===== src/rtl/ball_motion_ctrl.sv =====
// Per-ball kinematics: accepts a cue shot, then on each frame reflects,
// applies friction and integrates a fixed-point position until the ball rests.
module ball_motion_ctrl #(
  parameter int INITIAL_X = 280,
  parameter int INITIAL_Y = 185,
  parameter int FRAC_BITS = 6,
  parameter int FRICTION  = 1,
  parameter int MAX_SPEED = 640,
  parameter int SCREEN_W  = 640,
  parameter int SCREEN_H  = 480
) (
  input  logic               clk,
  input  logic               resetN,
  input  logic               startOfFrame,
  input  logic               SingleHitPulse,
  input  logic [1:0]         hit_axis,
  input  logic               shot_valid,
  input  logic signed [10:0] shot_vx,
  input  logic signed [10:0] shot_vy,
  output logic               shot_ready,
  output logic signed [10:0] topLeftX,
  output logic signed [10:0] topLeftY,
  output logic signed [10:0] ball_vx,
  output logic signed [10:0] ball_vy,
  output logic               ball_moving,
  output logic               ball_stopped_pulse
);

  localparam logic [16:0]        X_INIT = 17'(INITIAL_X << FRAC_BITS);
  localparam logic [16:0]        Y_INIT = 17'(INITIAL_Y << FRAC_BITS);
  localparam logic [16:0]        X_LIM  = 17'((SCREEN_W - 1) << FRAC_BITS);
  localparam logic [16:0]        Y_LIM  = 17'((SCREEN_H - 1) << FRAC_BITS);
  localparam logic signed [11:0] V_MAX  = 12'(MAX_SPEED);
  localparam logic signed [11:0] V_FRIC = 12'(FRICTION);

  typedef enum logic {REST, ROLLING} state_e;

  state_e              state_q;
  logic [1:0]          pend_q;
  logic [16:0]         posx_q, posy_q;
  logic signed [10:0]  vx_q, vy_q;
  logic signed [10:0]  tlx_q, tly_q;
  logic                ready_q, moving_q, stopped_q;

  logic [1:0]          pend_eff;
  logic signed [10:0]  vx_d, vy_d;
  logic [16:0]         posx_d, posy_d;

  function automatic logic signed [10:0] clamp_shot(input logic signed [10:0] v);
    logic signed [11:0] w;
    w = {v[10], v};
    if (w > V_MAX)       w = V_MAX;
    else if (w < -V_MAX) w = -V_MAX;
    return w[10:0];
  endfunction

  // Reflect, then shrink magnitude toward zero without crossing it.
  function automatic logic signed [10:0] step_vel(input logic signed [10:0] v,
                                                  input logic               flip);
    logic signed [11:0] w;
    w = {v[10], v};
    if (flip) w = -w;
    if (w > V_FRIC)       w = w - V_FRIC;
    else if (w < -V_FRIC) w = w + V_FRIC;
    else                  w = '0;
    if (w > 12'sd1023)       w = 12'sd1023;
    else if (w < -12'sd1024) w = -12'sd1024;
    return w[10:0];
  endfunction

  function automatic logic [16:0] step_pos(input logic [16:0]        p,
                                           input logic signed [10:0] v,
                                           input logic [16:0]        lim);
    logic signed [18:0] s;
    s = $signed({2'b00, p}) + $signed({{8{v[10]}}, v});
    if (s < 19'sd0)                   return '0;
    else if (s > $signed({2'b00, lim})) return lim;
    return s[16:0];
  endfunction

  always_comb begin
    pend_eff = pend_q | (SingleHitPulse ? hit_axis : 2'b00);
    vx_d     = step_vel(vx_q, pend_eff[0]);
    vy_d     = step_vel(vy_q, pend_eff[1]);
    posx_d   = step_pos(posx_q, vx_d, X_LIM);
    posy_d   = step_pos(posy_q, vy_d, Y_LIM);
  end

  // NOTE: reset is synchronous and active-high here; every register, flags
  // included, uses non-blocking assignment so all see pre-edge values.
  always_ff @(posedge clk) begin
    if (resetN) begin
      state_q   <= REST;
      pend_q    <= '0;
      posx_q    <= X_INIT;
      posy_q    <= Y_INIT;
      tlx_q     <= 11'(INITIAL_X);
      tly_q     <= 11'(INITIAL_Y);
      vx_q      <= '0;
      vy_q      <= '0;
      ready_q   <= 1'b1;
      moving_q  <= 1'b0;
      stopped_q <= 1'b0;
    end else begin
      stopped_q <= 1'b0;
      unique case (state_q)
        REST: begin
          if (shot_valid) begin
            vx_q     <= clamp_shot(shot_vx);
            vy_q     <= clamp_shot(shot_vy);
            state_q  <= ROLLING;
            ready_q  <= 1'b0;
            moving_q <= 1'b1;
          end
        end
        ROLLING: begin
          if (startOfFrame) begin
            vx_q   <= vx_d;
            vy_q   <= vy_d;
            posx_q <= posx_d;
            posy_q <= posy_d;
            tlx_q  <= 11'(posx_d >> FRAC_BITS);
            tly_q  <= 11'(posy_d >> FRAC_BITS);
            pend_q <= '0;
            if (vx_d == 11'sd0 && vy_d == 11'sd0) begin
              state_q   <= REST;
              ready_q   <= 1'b1;
              moving_q  <= 1'b0;
              stopped_q <= 1'b1;
            end
          end else if (SingleHitPulse) begin
            pend_q <= pend_q | hit_axis;
          end
        end
        default: state_q <= REST;
      endcase
    end
  end

  assign shot_ready         = ready_q;
  assign ball_moving        = moving_q;
  assign ball_stopped_pulse = stopped_q;
  assign ball_vx            = vx_q;
  assign ball_vy            = vy_q;
  assign topLeftX           = tlx_q;
  assign topLeftY           = tly_q;

endmodule


===== config.mk =====
export PLATFORM = asap7
export DESIGN_NAME = ball_motion_ctrl
export DESIGN_NICKNAME = d
export VERILOG_FILES = /design/src/rtl/ball_motion_ctrl.sv
export SDC_FILE = /design/constraint.sdc
export NUM_CORES = 1
export LEC_CHECK = 0
export BUFFER_PORTS_ARGS = -buffer_cell BUFx2_ASAP7_75t_R
export CAP_MARGIN = 15
export CORE_MARGIN = 2
export CORE_UTILIZATION = 61
export CORNER = BC
export CTS_CLUSTER_DIAMETER = 8
export CTS_CLUSTER_SIZE = 25
export DETAILED_ROUTE_END_ITERATION = 10
export PLACE_DENSITY = 0.83
export RECOVER_POWER = 100
export SLEW_MARGIN = 20
export SYNTH_ARGS = -nofsm -noshare
export SYNTH_HDL_FRONTEND = slang
export SYNTH_SLANG_ARGS = --single-unit

===== constraint.sdc =====
# times in ps, capacitances in fF
create_clock -name clk -period 600 [get_ports clk]
set_input_delay 30 -clock clk [delete_from_list [all_inputs] [get_ports clk]]
set_output_delay 30 -clock clk [all_outputs]
set_load 1 [all_outputs]

* Word-level counts from Yosys, hierarchy flattened
Index checks and enable logic that the tools add are counted.
Widths: inputs -> output; s select.
** Word-level totals
- Output and inout bits :: 47
- Bits in registers :: 84
** Operators by class
- Add/subtract/negate cells :: 8
- Magnitude comparators :: 16
- Muxes and demuxes :: 46
- Equality and inequality tests :: 3
- Reductions and logical operators :: 9
- Bitwise logic cells :: 4
** Operators with widths (number)
- $mux 11 :: 12
- $mux 17 :: 6
- $mux 12 :: 6
- $pmux 11 s2 :: 2
- $add 18x11->19 :: 2
- $lt 19x1->1 const B :: 2
- $add 12x2->12 const B :: 2
- $gt 12x11->1 const B :: 2
- $gt 12x2->1 const B :: 2
- $lt 12x1->1 const B :: 2
- $lt 12x11->1 const B :: 2
- $neg 11->12 :: 2
- $sub 12x2->12 const B :: 2
- $gt 11x11->1 const B :: 2
- $logic_not 11->1 :: 2
- $lt 11x11->1 const B :: 2
- $gt 19x16->1 const B :: 1
- $gt 19x17->1 const B :: 1
- $mux 1 :: 14
- $mux 2 :: 3
- $pmux 1 s2 :: 3
- $reduce_and 2->1 :: 3
- $ne 2x2->1 const B :: 2
- $or 2x2->2 :: 2
- other kinds (6) :: 7

* Logic depth before layout (Yosys ltp)
Gate-level depths: netlist of run 1.
- Depth in word-level cells :: 14
- Gate-level depth with buffers :: 24

* Worst setup path before layout of run 1
No wires, ideal clock.
- Path type :: register -> register
- Start point :: register vx_q[1] (netlist: ball_vx[1])
- End point :: register posx_q[9]
- Cell stages (with the launch flop) :: 23
- Arrival time :: 525.8 ps
- Path buffers :: 3
- Slack :: 59.3 ps
- Clock period less this slack :: 540.7 ps
- Cells stage by stage :: DFFHQNx1 > AND4x1 > BUFx6f > BUFx12f > AOI221x1 > OR5x1 > OR5x2 > AOI22x1 > OR2x2 > NOR2x1 > FAx1 > AO31x2 > AO211x2 > AO222x2 > AO21x1 > AO221x1 > AND2x2 > XNOR2x2 > OR4x1 > AO31x2 > BUFx6f > AO21x1 > AOI21x1
** Between the ends
- Longest elaborated chain between the ends :: 13
- Elaborated cells on any way between the ends :: 19
** Ends and longest elaborated chain
- start: declaration :: RTL line 41 : logic signed [10:0] vx_q, vy_q;
- start signal: assignment :: RTL line 109 : vx_q <= clamp_shot(shot_vx);
- start signal: assignment :: RTL line 118 : vx_q <= vx_d;
- $neg 11->12 :: RTL line 62 : if (flip) w = -w;
- $mux 12 * :: RTL line 62
- $add 12x2->12 or $lt 12x1->1 (tied branches) :: RTL line 64 : else if (w < -V_FRIC) w = w + V_FRIC;
- $mux 12 :: RTL line 64
- $mux 12 * :: RTL line 63 : if (w > V_FRIC) w = w - V_FRIC;
- $lt 12x11->1 :: RTL line 67 : else if (w < -12'sd1024) w = -12'sd1024;
- $mux 11 :: RTL line 67
- $mux 11 * :: RTL line 66 : if (w > 12'sd1023) w = 12'sd1023;
- $add 18x11->19 * :: RTL line 75 : s = $signed({2'b00, p}) + $signed({{8{v[10]}}, v});
- $gt 19x17->1 :: RTL line 77 : else if (s > $signed({2'b00, lim})) return lim;
- $mux 1 :: RTL line 77
- $mux 1 :: RTL line 76 : if (s < 19'sd0) return '0;
- $mux 17 * :: RTL line 78 : return s[16:0];
- end signal: assignment :: RTL line 120 : posx_q <= posx_d;
- end: declaration :: RTL line 40 : logic [16:0] posx_q, posy_q;
Mark *: on every way between the ends. The rest lies on a longest branch, timed or not.
A chain may end at the register's enable or synchronous reset.

* Worst setup path in the final report of run 1
- Start point :: register pend_q[0]
- End point :: register posx_q[1]
** Between the ends
- Longest elaborated chain between the ends :: 13
- Elaborated cells on any way between the ends :: 19
** Ends and longest elaborated chain
- start: declaration :: RTL line 39 : logic [1:0] pend_q;
- start signal: assignment :: RTL line 132 : pend_q <= pend_q | hit_axis;
- $or 2x2->2 * :: RTL line 82 : pend_eff = pend_q | (SingleHitPulse ? hit_axis : 2'b00);
- $mux 12 * :: RTL line 62
- $add 12x2->12 or $lt 12x1->1 (tied branches) :: RTL line 64
- $mux 12 :: RTL line 64
- $mux 12 * :: RTL line 63
- $lt 12x11->1 :: RTL line 67
- $mux 11 :: RTL line 67
- $mux 11 * :: RTL line 66
- $add 18x11->19 * :: RTL line 75
- $gt 19x17->1 :: RTL line 77
- $mux 1 :: RTL line 77
- $mux 1 :: RTL line 76
- $mux 17 * :: RTL line 78
Marks and branches as above.

==> results.py, run 1 <==
metrics = {
    "pwr": {
        "p_leak_nw": 76.23,
        "combPwrFrac": 0.628,
        "p_int_mw": 0.5414,
        "vdd_drop_max_mv": 2.088,
        "seq_power_share": 0.219,
        "p_clk_frac": 0.154,
        "powerDensity_mw_per_mm2": 8037,
        "switchingPower_mw": 0.3760,
        "switching_share": 0.4098,
    },
    "clock_tree": {
        "cts-root-buf": "BUFx4",
        "cts_buffers": 9,
        "clock_latency_ps": 47,
        "htree_levels": 3,
        "clkSinkCount": 59,
        "cts_tree": "built",
        "clk_pin_slew_ps": 16,
        "cts_resized": 0,
        "cts_max_path_buffers": 2,
    },
    "floorplan": {
        "die_w_um": 17.41,
        "rows": 49,
        "fp.dieH_um": 17.41,
        "ios": 76,
        "initial_core_util": 0.6220,
        "die_area_um2": 303.2,
        "core_um2": 176.5,
    },
    "timing": {
        "max_slew.worst_pin.slew_ps": 119.1,
        "relSlewSlack": 0.6279,
        "setup_viol": 0,
        "hold_viol": 0,
        "fmax_ghz": 1.756,
        "period_minus_slack_ps": 569.4,
        "rsz0062_at_grt": "no",
        "whs_ps": 11.18,
        "tns_ps": 0,
        "finalCritPeriodShare": 0.9489,
        "finalMaxSlewViolations": 0,
        "finClkSkew_ps": 2.620,
    },
    "global_route": {
        "track_usage": 0.09549,
        "m2_usage": 0.2298,
        "m4_usage": 0.03638,
        "grt_pass1_wl_mm": 3.832,
        "grt_start_max_net_pins": 24,
        "m3_usage": 0.1814,
        "overflow": 0,
        "grt_pass1_vias": 7612,
        "busiest_layer": "M2",
    },
    "synthesis": {
        "synth_area_leaders": "DFFHQNx1 16%, XNOR2x2 9.8%, AO21x1 5.9%",
        "synth-seq-cells": 59,
        "syn_inst": 925,
        "syn_area_per_cell_um2": 0.1187,
        "syn_area_um2": 109.8,
        "ys_seq_area_frac": 0.1567,
        "synth_warnings": 1,
        "yosys.area.top_type": "DFFHQNx1",
        "synth_ff_type": "DFFHQNx1",
        "netlist.area_leader.share": 0.1567,
        "async_flop_share": 0,
        "ys_types": 50,
    },
    "critical_path": {
        "cp.required_ps": 644,
        "critPathKind": "flop to flop",
        "cp-end-kind": "flop",
        "path_cells": "INVx1 -> OA21x2 -> OR5x1 -> OR5x2 -> AOI22x1 -> OR2x2 -> NOR2x1 -> FAx1 -> AO31x2 -> AO211x2 -> AO222x2 -> AO21x1 -> AO221x1 -> AND2x2 -> XNOR2x2 -> OR4x1 -> AO31x2 -> NAND2x1 -> OAI22x1",
        "start_kind": "flop",
        "critPathSlowestCell": "DFFHQNx1",
        "critPathMostFrequentCell": "AO31x2",
        "cpPeakStageDelay_ps": 61,
        "arrival_ps": 614,
        "path_max_fanout": 12,
    },
    "flow_run": {
        "max-cap-violations": 0,
    },
    "finish": {
        "layout-drive-gt1-share": 0.3972,
        "area_growth_pct": 4.012,
        "final_cell_mix": "84 x INVx1, 83 x BUFx2, 74 x AO21x1, 67 x XNOR2x2, 59 x DFFHQNx1",
        "nets": 970,
        "fillers": 964,
        "multi_input_area_um2": 82.10,
        "mostFrequentLayoutCell": "INVx1",
        "n_antenna_cell": 0,
        "seqCellArea_um2": 17.20,
    },
    "placement": {
        "io_buffers": 72,
        "dpl.hpwl_mm": 1.972,
        "gp_congestion": 0.6209,
    },
    "route": {
        "first_pass_iters": 4,
        "first_iter_violations": 222,
        "drcViolationCount": 0,
        "vias": 8954,
        "antenna_left": 0,
        "wire_per_inst_um": 2.383,
        "routed_via_density": 8.593,
        "drt-total-wl_mm": 2.483,
    },
    "worst_hold_path": {
        "hold_class": "input pin to flop",
    },
    "run_status": {
        "status": "complete, no violations",
    },
}
## worst max-delay path, delay by kind of cell (launching register included)
family	cells	cell delay [ps]
compound gates	9	199
xor+xnor	1	27
buf+inv	1	41
fa+ha+maj	1	33
simple gates	7	198
flops	1	61
## through the flow
stage                     cells  utilization  cell area (um2)  setup slack, ps  power [mW]
after floorplan             927            -            109.8            59.27      0.7290
after detailed placement   1025       0.6367            112.4            34.73      0.7782
after global routing       1042       0.6469            114.2            18.28      0.9434
after global placement     1025       0.6367            112.4            40.78      0.7754
final                      1042       0.6469            114.2            30.64      0.9175
after CTS                  1042       0.6487            114.5            39.87      0.9160
## Yosys cell counts, types with 9 or more instances
library cell and instances:
AO221x1 24, AOI211x1 9, AND5x1 11, INVx1 84, MAJx2 16, AO21x1 74
BUFx2 74, XNOR2x2 67, OR2x2 17, OA31x2 13, OAI21x1 22, DFFHQNx1 59
OR4x1 19, AND4x1 18, AND3x1 43, NAND2x1 54, OA211x2 30, AOI21x1 27
NOR2x1 20, AND2x2 41, AO32x1 12, OR3x1 42, XOR2x2 10, OA21x2 46
## timing repair
| item | CTS | global route |
|---|---|---|
| setup buffers | 0 | 0 |
| hold buffers | 1 | 0 |
| hold endpoints to repair | 1 | 0 |
## flip-flops by register name, summed over array words and instances, names as in the netlist
| signal | cells |
|---|---|
| posx_q | 16 |
| posy_q | 15 |
| ball_vx | 11 |
| ball_vy | 11 |
| pend_q | 2 |
| ball_moving | 1 |
| ball_stopped_pulse | 1 |
| shot_ready | 1 |
| state_q | 1 |
## layer usage
layer,vias up,wire (um)
M1,3376,-
M2,4832,956
M3,691,1144
M4,55,340
M5,0,41
M6,0,0
M7,-,0
## power by group through the flow
stage,Clock [mW],Combinational (mW),Sequential [mW]
2_1_floorplan,0,0.536,0.193
3_3_place_gp,0,0.570,0.206
3_5_place_dp,0,0.573,0.206
4_1_cts,0.141,0.574,0.201
5_1_grt,0.146,0.595,0.202
6_report,0.141,0.576,0.201
## final timing paths
path                            cells after the start  slack [ps]       start    endpoint
worst max-delay path                               19          31   pend_q[0]   posx_q[1]
worst min-delay path                                3          11  shot_valid     state_q
worst max register to register                     19          31   pend_q[0]   posx_q[1]
worst min register to register                      1          37  shot_ready  shot_ready
## kinds of logic after synthesis
group / after synthesis / share of synthesized area
xor gates and xnor gates: 80 / 0.1173
AOI/OAI and AO/OA: 313 / 0.3621
other: 1 / 0.0003985
adders and majority gates: 18 / 0.02285
buffers and inverters: 167 / 0.09325
DFF: 59 / 0.1567
and+or+nand+nor: 287 / 0.2473
## final cells by class
type	instances	area share
Multi-Input combinational cell	698	0.7192
Sequential cell	59	0.1507
Timing Repair Buffer	84	0.05390
Inverter	84	0.03218
Tap cell	98	0.02503
Clock buffer	14	0.01660
Clock inverter	2	0.001277
Tie cell	3	0.001149
Note: power is estimated with default switching activity, not from simulation.
==> run 2: changes to the inputs <==
--- a/config.mk
+++ b/config.mk
@@ -6,14 +6,15 @@
 export NUM_CORES = 1
 export LEC_CHECK = 0
 export BUFFER_PORTS_ARGS = -buffer_cell BUFx2_ASAP7_75t_R
-export CAP_MARGIN = 15
+export CAP_MARGIN = 20
+export CORE_ASPECT_RATIO = 0.8
 export CORE_MARGIN = 2
-export CORE_UTILIZATION = 61
+export CORE_UTILIZATION = 65
 export CORNER = BC
 export CTS_CLUSTER_DIAMETER = 8
 export CTS_CLUSTER_SIZE = 25
 export DETAILED_ROUTE_END_ITERATION = 10
-export PLACE_DENSITY = 0.83
+export PLACE_DENSITY = 0.88
 export RECOVER_POWER = 100
 export SLEW_MARGIN = 20
 export SYNTH_ARGS = -nofsm -noshare
==> constraint.sdc (replaced) <==
# times in ps, capacitances in fF
create_clock -name clk -period 680 [get_ports clk]
set_input_delay 34 -clock clk [delete_from_list [all_inputs] [get_ports clk]]
set_output_delay 34 -clock clk [all_outputs]
set_load 1 [all_outputs]
==> results.py, run 2 (synthesis results as in run 1) <==
metrics = {
    "run_status": {
        "status": "complete, no violations",
    },
    "clock_tree": {
        "clkSinkCount": 59,
        "htree_levels": 3,
        "cts_max_path_buffers": 2,
        "clk_pin_slew_ps": 17,
        "cts-hold-fix-buffers": 0,
        "cts_setup_buffers": 0,
        "cts_tree": "built",
        "clock_latency_ps": 47,
        "cts_buffers": 9,
        "cts_resized": 0,
        "cts-root-buf": "BUFx4",
    },
    "finish": {
        "n_antenna_cell": 0,
        "top_register": "posx_q",
        "fin_area_um2": 113.6,
        "final_cell_mix": "84 x INVx1, 77 x BUFx2, 74 x AO21x1, 67 x XNOR2x2, 59 x DFFHQNx1",
        "fin_cells": 1022,
        "largest_register_ffs": 16,
        "mostFrequentLayoutCell": "INVx1",
        "layout-drive-gt1-share": 0.3934,
        "nets": 964,
        "reg_top3": "posx_q: 16 flops, posy_q: 15 flops",
        "postLayoutCoreUtil": 0.6922,
        "area_growth_pct": 3.494,
    },
    "critical_path": {
        "critPathKind": "flop to flop",
        "r2r_cells": 20,
        "cp-end-kind": "flop",
        "r2r-end": "posx_q[1]",
        "rr_startpoint": "ball_vx[2]",
        "r2r_slack_ps": 76,
        "arrival_ps": 647,
        "path_max_fanout": 14,
        "start_kind": "flop",
        "cp.required_ps": 723,
    },
    "route": {
        "wl_m3_mm": 1.137,
        "antenna_left": 0,
        "wl_m4_um": 467,
        "routed_via_density": 8.923,
        "first_iter_violations": 220,
        "wl_m2_um": 943,
        "drt-total-wl_mm": 2.585,
        "vias": 9119,
        "first_pass_iters": 5,
        "wire_per_inst_um": 2.529,
        "drcViolationCount": 0,
    },
    "global_route": {
        "overflow": 0,
        "grt_pass1_wl_mm": 4.009,
        "track_usage": 0.1031,
        "grt_pass1_vias": 7859,
        "grt_start_max_net_pins": 24,
    },
    "pwr": {
        "p_leak_nw": 76.15,
        "seq_power_share": 0.219,
        "switchingPower_mw": 0.3355,
        "switching_share": 0.4053,
        "total_power_mw": 0.8278,
        "combPwrFrac": 0.612,
        "vdd_drop_max_mv": 2.348,
        "powerDensity_mw_per_mm2": 7287,
        "p_int_mw": 0.4922,
        "p_clk_frac": 0.169,
    },
    "placement": {
        "io_buffers": 72,
        "gp_congestion": 0.6211,
        "pre_cts_slack_ps": 90.34,
        "dpl.hpwl_mm": 2.035,
        "dpl-instance-area_um2": 111.5,
        "placedCellCount": 1006,
    },
    "floorplan": {
        "die_w_um": 18.53,
        "core_um2": 164.1,
        "ios": 76,
        "fp.dieH_um": 15.62,
        "initial_core_util": 0.6688,
        "die_area_um2": 289.4,
        "rows": 42,
    },
    "worst_hold_path": {
        "hp-start": "shot_valid",
        "hold_class": "input pin to flop",
        "whs_path_depth": 2,
        "min_to": "state_q",
    },
    "timing": {
        "hold_viol": 0,
        "relSlewSlack": 0.6317,
        "tns_ps": 0,
        "finalMaxSlewViolations": 0,
        "fmax_ghz": 1.655,
        "setup_viol": 0,
        "max_slew.worst_pin.slew_ps": 117.8,
        "period_minus_slack_ps": 604.3,
        "finalCritPeriodShare": 0.8886,
        "finClkSkew_ps": 3.254,
        "whs_ps": 3.145,
        "layout_setup_ws_ps": 75.74,
        "rsz0062_at_grt": "no",
    },
    "flow_run": {
        "max-cap-violations": 0,
    },
}
==> run 2: cell count changes in the layout (fill, tap and decap cells not counted) <==
| cell | delta |
|---|---|
| BUFx12 | +2 |
| BUFx4f | -1 |
| INVx3 | -1 |
| BUFx2 | -6 |
==> run 2: power by group through the flow <==
stage / logic, mW / clock network, mW / registers (mW)
after CTS: 0.504 / 0.139 / 0.181
after floorplan: 0.473 / 0 / 0.170
final: 0.507 / 0.140 / 0.181
after global placement: 0.498 / 0 / 0.185
after detailed placement: 0.502 / 0 / 0.185
after global routing: 0.524 / 0.143 / 0.182
==> run 2: routing by layer <==
metal	up-vias	track usage	part of all wire
M6	0	0	0.0015
M3	858	0.1864	0.44
M1	3363	-	-
M5	6	0.01292	0.012
M4	53	0.03615	0.18
M2	4839	0.2659	0.36
M7	-	0	0
==> run 2: worst max-delay path by stage <==
| stage | slack [ps] | to | cells past startpoint | start |
|---|---|---|---|---|
| after floorplan | 139 | posx_q[9] | 22 | ball_vx[1] |
| after global placement | 98 | posx_q[13] | 20 | ball_vx[2] |
| after detailed placement | 90 | posx_q[13] | 20 | ball_vx[2] |
| after CTS | 91 | posx_q[9] | 20 | ball_vx[2] |
| after global routing | 63 | posx_q[0] | 20 | ball_vx[2] |
| final | 76 | posx_q[1] | 20 | ball_vx[2] |
==> run 2: worst max-delay path, stage by stage, from the launching register on <==
cell      delay (ps)
DFFHQNx1          66
AND4x1            40
BUFx2             32
AND2x2            22
OR5x1             36
OR5x2             46
AOI22x1           20
OR2x2             25
NOR2x1            12
FAx1              33
AO31x2            23
AO211x2           22
AO222x2           21
AO21x1            17
AO221x1           27
AND2x2            22
XNOR2x2           27
OR4x1             25
AO31x2            29
NAND2x1           33
OAI22x1           13
==> run 2: area by class of cell <==
class                           count  area, um2
Tap cell                           84      2.449
Tie cell                            3     0.1312
Fill cell                         860      50.52
Clock buffer                       15      2.245
Timing Repair Buffer               78      5.715
Inverter                           84      3.674
Clock inverter                      1    0.07290
Sequential cell                    59      17.20
Multi-Input combinational cell    698      82.10
==> run 3: changes to the inputs <==
--- a/config.mk
+++ b/config.mk
@@ -14,6 +14,7 @@
 export CTS_CLUSTER_DIAMETER = 8
 export CTS_CLUSTER_SIZE = 25
 export DETAILED_ROUTE_END_ITERATION = 10
+export GPL_TIMING_DRIVEN = 0
 export PLACE_DENSITY = 0.88
 export RECOVER_POWER = 100
 export SLEW_MARGIN = 20
==> results.py, run 3 (synthesis results as in run 1) <==
metrics = {
    "critical_path": {
        "path_max_fanout": 10,
        "cp.required_ps": 727,
        "r2r_slack_ps": 63,
        "start_kind": "flop",
        "arrival_ps": 664,
        "critPathKind": "flop to flop",
        "cp-end-kind": "flop",
    },
    "floorplan": {
        "die_w_um": 18.53,
        "fp.dieH_um": 15.62,
        "core_um2": 164.1,
        "rows": 42,
        "initial_core_util": 0.6688,
        "ios": 76,
        "die_area_um2": 289.4,
    },
    "clock_tree": {
        "cts_buffers": 9,
        "cts_resized": 0,
        "cts-root-buf": "BUFx4",
        "htree_levels": 3,
        "clk_pin_slew_ps": 19,
        "cts_tree": "built",
        "cts_max_path_buffers": 2,
        "clock_latency_ps": 49,
        "clkSinkCount": 59,
    },
    "timing": {
        "period_minus_slack_ps": 617.0,
        "setup_viol": 0,
        "whs_ps": 12.24,
        "finClkSkew_ps": 3.134,
        "fmax_ghz": 1.621,
        "hold_viol": 0,
        "tns_ps": 0,
        "finalCritPeriodShare": 0.9074,
        "relSlewSlack": 0.7440,
        "rsz0062_at_grt": "no",
        "finalMaxSlewViolations": 0,
        "max_slew.worst_pin.slew_ps": 81.90,
    },
    "global_route": {
        "grt_start_max_net_pins": 13,
        "track_usage": 0.1078,
        "grt_pass1_wl_mm": 4.115,
        "grt_pass1_vias": 7988,
        "overflow": 0,
    },
    "route": {
        "wl_m2_um": 983,
        "vias": 9352,
        "antenna_left": 0,
        "routed_via_density": 8.510,
        "first_pass_iters": 4,
        "drt-total-wl_mm": 2.650,
        "wire_per_inst_um": 2.411,
        "wl_m4_um": 467,
        "wl_m3_mm": 1.158,
        "first_iter_violations": 201,
        "drcViolationCount": 0,
    },
    "placement": {
        "io_buffers": 71,
        "gp_congestion": 0.6361,
        "placedCellCount": 1082,
        "dpl.hpwl_mm": 2.127,
    },
    "finish": {
        "n_antenna_cell": 0,
        "mostFrequentLayoutCell": "BUFx2",
        "reg_top3": "posx_q: 16 flops, posy_q: 15 flops",
        "fillers": 875,
        "final_cell_mix": "153 x BUFx2, 84 x INVx1, 74 x AO21x1, 67 x XNOR2x2, 59 x DFFHQNx1",
        "largest_register_ffs": 16,
        "fin_cells": 1099,
        "top_register": "posx_q",
        "multi_input_area_um2": 82.10,
        "layout-drive-gt1-share": 0.4394,
        "area_growth_pct": 8.449,
        "nets": 1041,
        "seqCellArea_um2": 17.20,
    },
    "run_status": {
        "status": "complete, no violations",
    },
    "pwr": {
        "vdd_drop_max_mv": 2.446,
        "total_power_mw": 0.8351,
        "p_leak_nw": 81.07,
        "powerDensity_mw_per_mm2": 7016,
    },
    "flow_run": {
        "max-cap-violations": 0,
    },
    "worst_hold_path": {
        "hold_class": "input pin to flop",
    },
}
==> run 3: changes by cell type in the layout (fill, tap and decap cells not counted), sizes merged <==
cell / before / now
BUF: 93 / 166
INV: 85 / 89
==> run 3: power by group <==
part	internal [mW]	switching [mW]
registers	0.153	0.0145
clock network	0.0665	0.0620
logic	0.267	0.272
==> run 3: critical path: stages (launching register included) <==
cell and delay (ps):
DFFHQNx1 50, AND4x1 25, BUFx2 22, BUFx2 28, AOI221x1 20, OR5x1 43
OR5x2 49, AOI22x1 20, OR2x2 24, NOR2x1 13, FAx1 34, AO31x2 24
AO211x2 22, AO222x2 21, AO21x1 18, AO221x1 29, AND2x2 23, XNOR2x2 27
OR4x1 26, AO31x2 18, BUFx2 27, NAND2x1 32, OAI22x1 13
==> run 3: path summary, 6_finish.rpt <==
| check | from | to | cells after the start |
|---|---|---|---|
| max | ball_vx[1] | posx_q[1] | 22 |
| min | shot_vy[2] | ball_vy[2] | 4 |
| max reg2reg | ball_vx[1] | posx_q[1] | 22 |
| min reg2reg | shot_ready | shot_ready | 1 |
==> run 3: what timing repair did <==
| action | in CTS | in global routing |
|---|---|---|
| setup buffers | 0 | 0 |
| hold buffers | 1 | 0 |
| endpoints found under the hold margin | 1 | 0 |
==> run 3: metal layers <==
metal | global-route usage | up-vias | part of all wire
M7 | 0 | - | 0
M6 | 0 | 0 | 0.00075
M5 | 0.01625 | 2 | 0.014
M4 | 0.04394 | 62 | 0.18
M3 | 0.1928 | 818 | 0.44
M2 | 0.2724 | 4952 | 0.37
M1 | - | 3518 | -
==> run 3: metrics by stage <==
step                  util  area, um2  setup WS, ps
finish              0.7253      119.0         62.99
global route        0.7253      119.0         48.11
CTS                 0.7289      119.6         104.9
detailed placement  0.7158      117.5         101.1
global placement    0.7158      117.5         103.1
floorplan                -      109.8         139.3
==> run 3: final cells by class <==
class | count | area share
multi-input cells | 698 | 0.6897
flip-flops and latches | 59 | 0.1445
plain buffers | 83 | 0.05157
repair buffers | 72 | 0.04410
inverters | 84 | 0.03087
well taps | 84 | 0.02058
clock buffers | 11 | 0.01335
clock inverters | 5 | 0.004165
tie cells | 3 | 0.001102
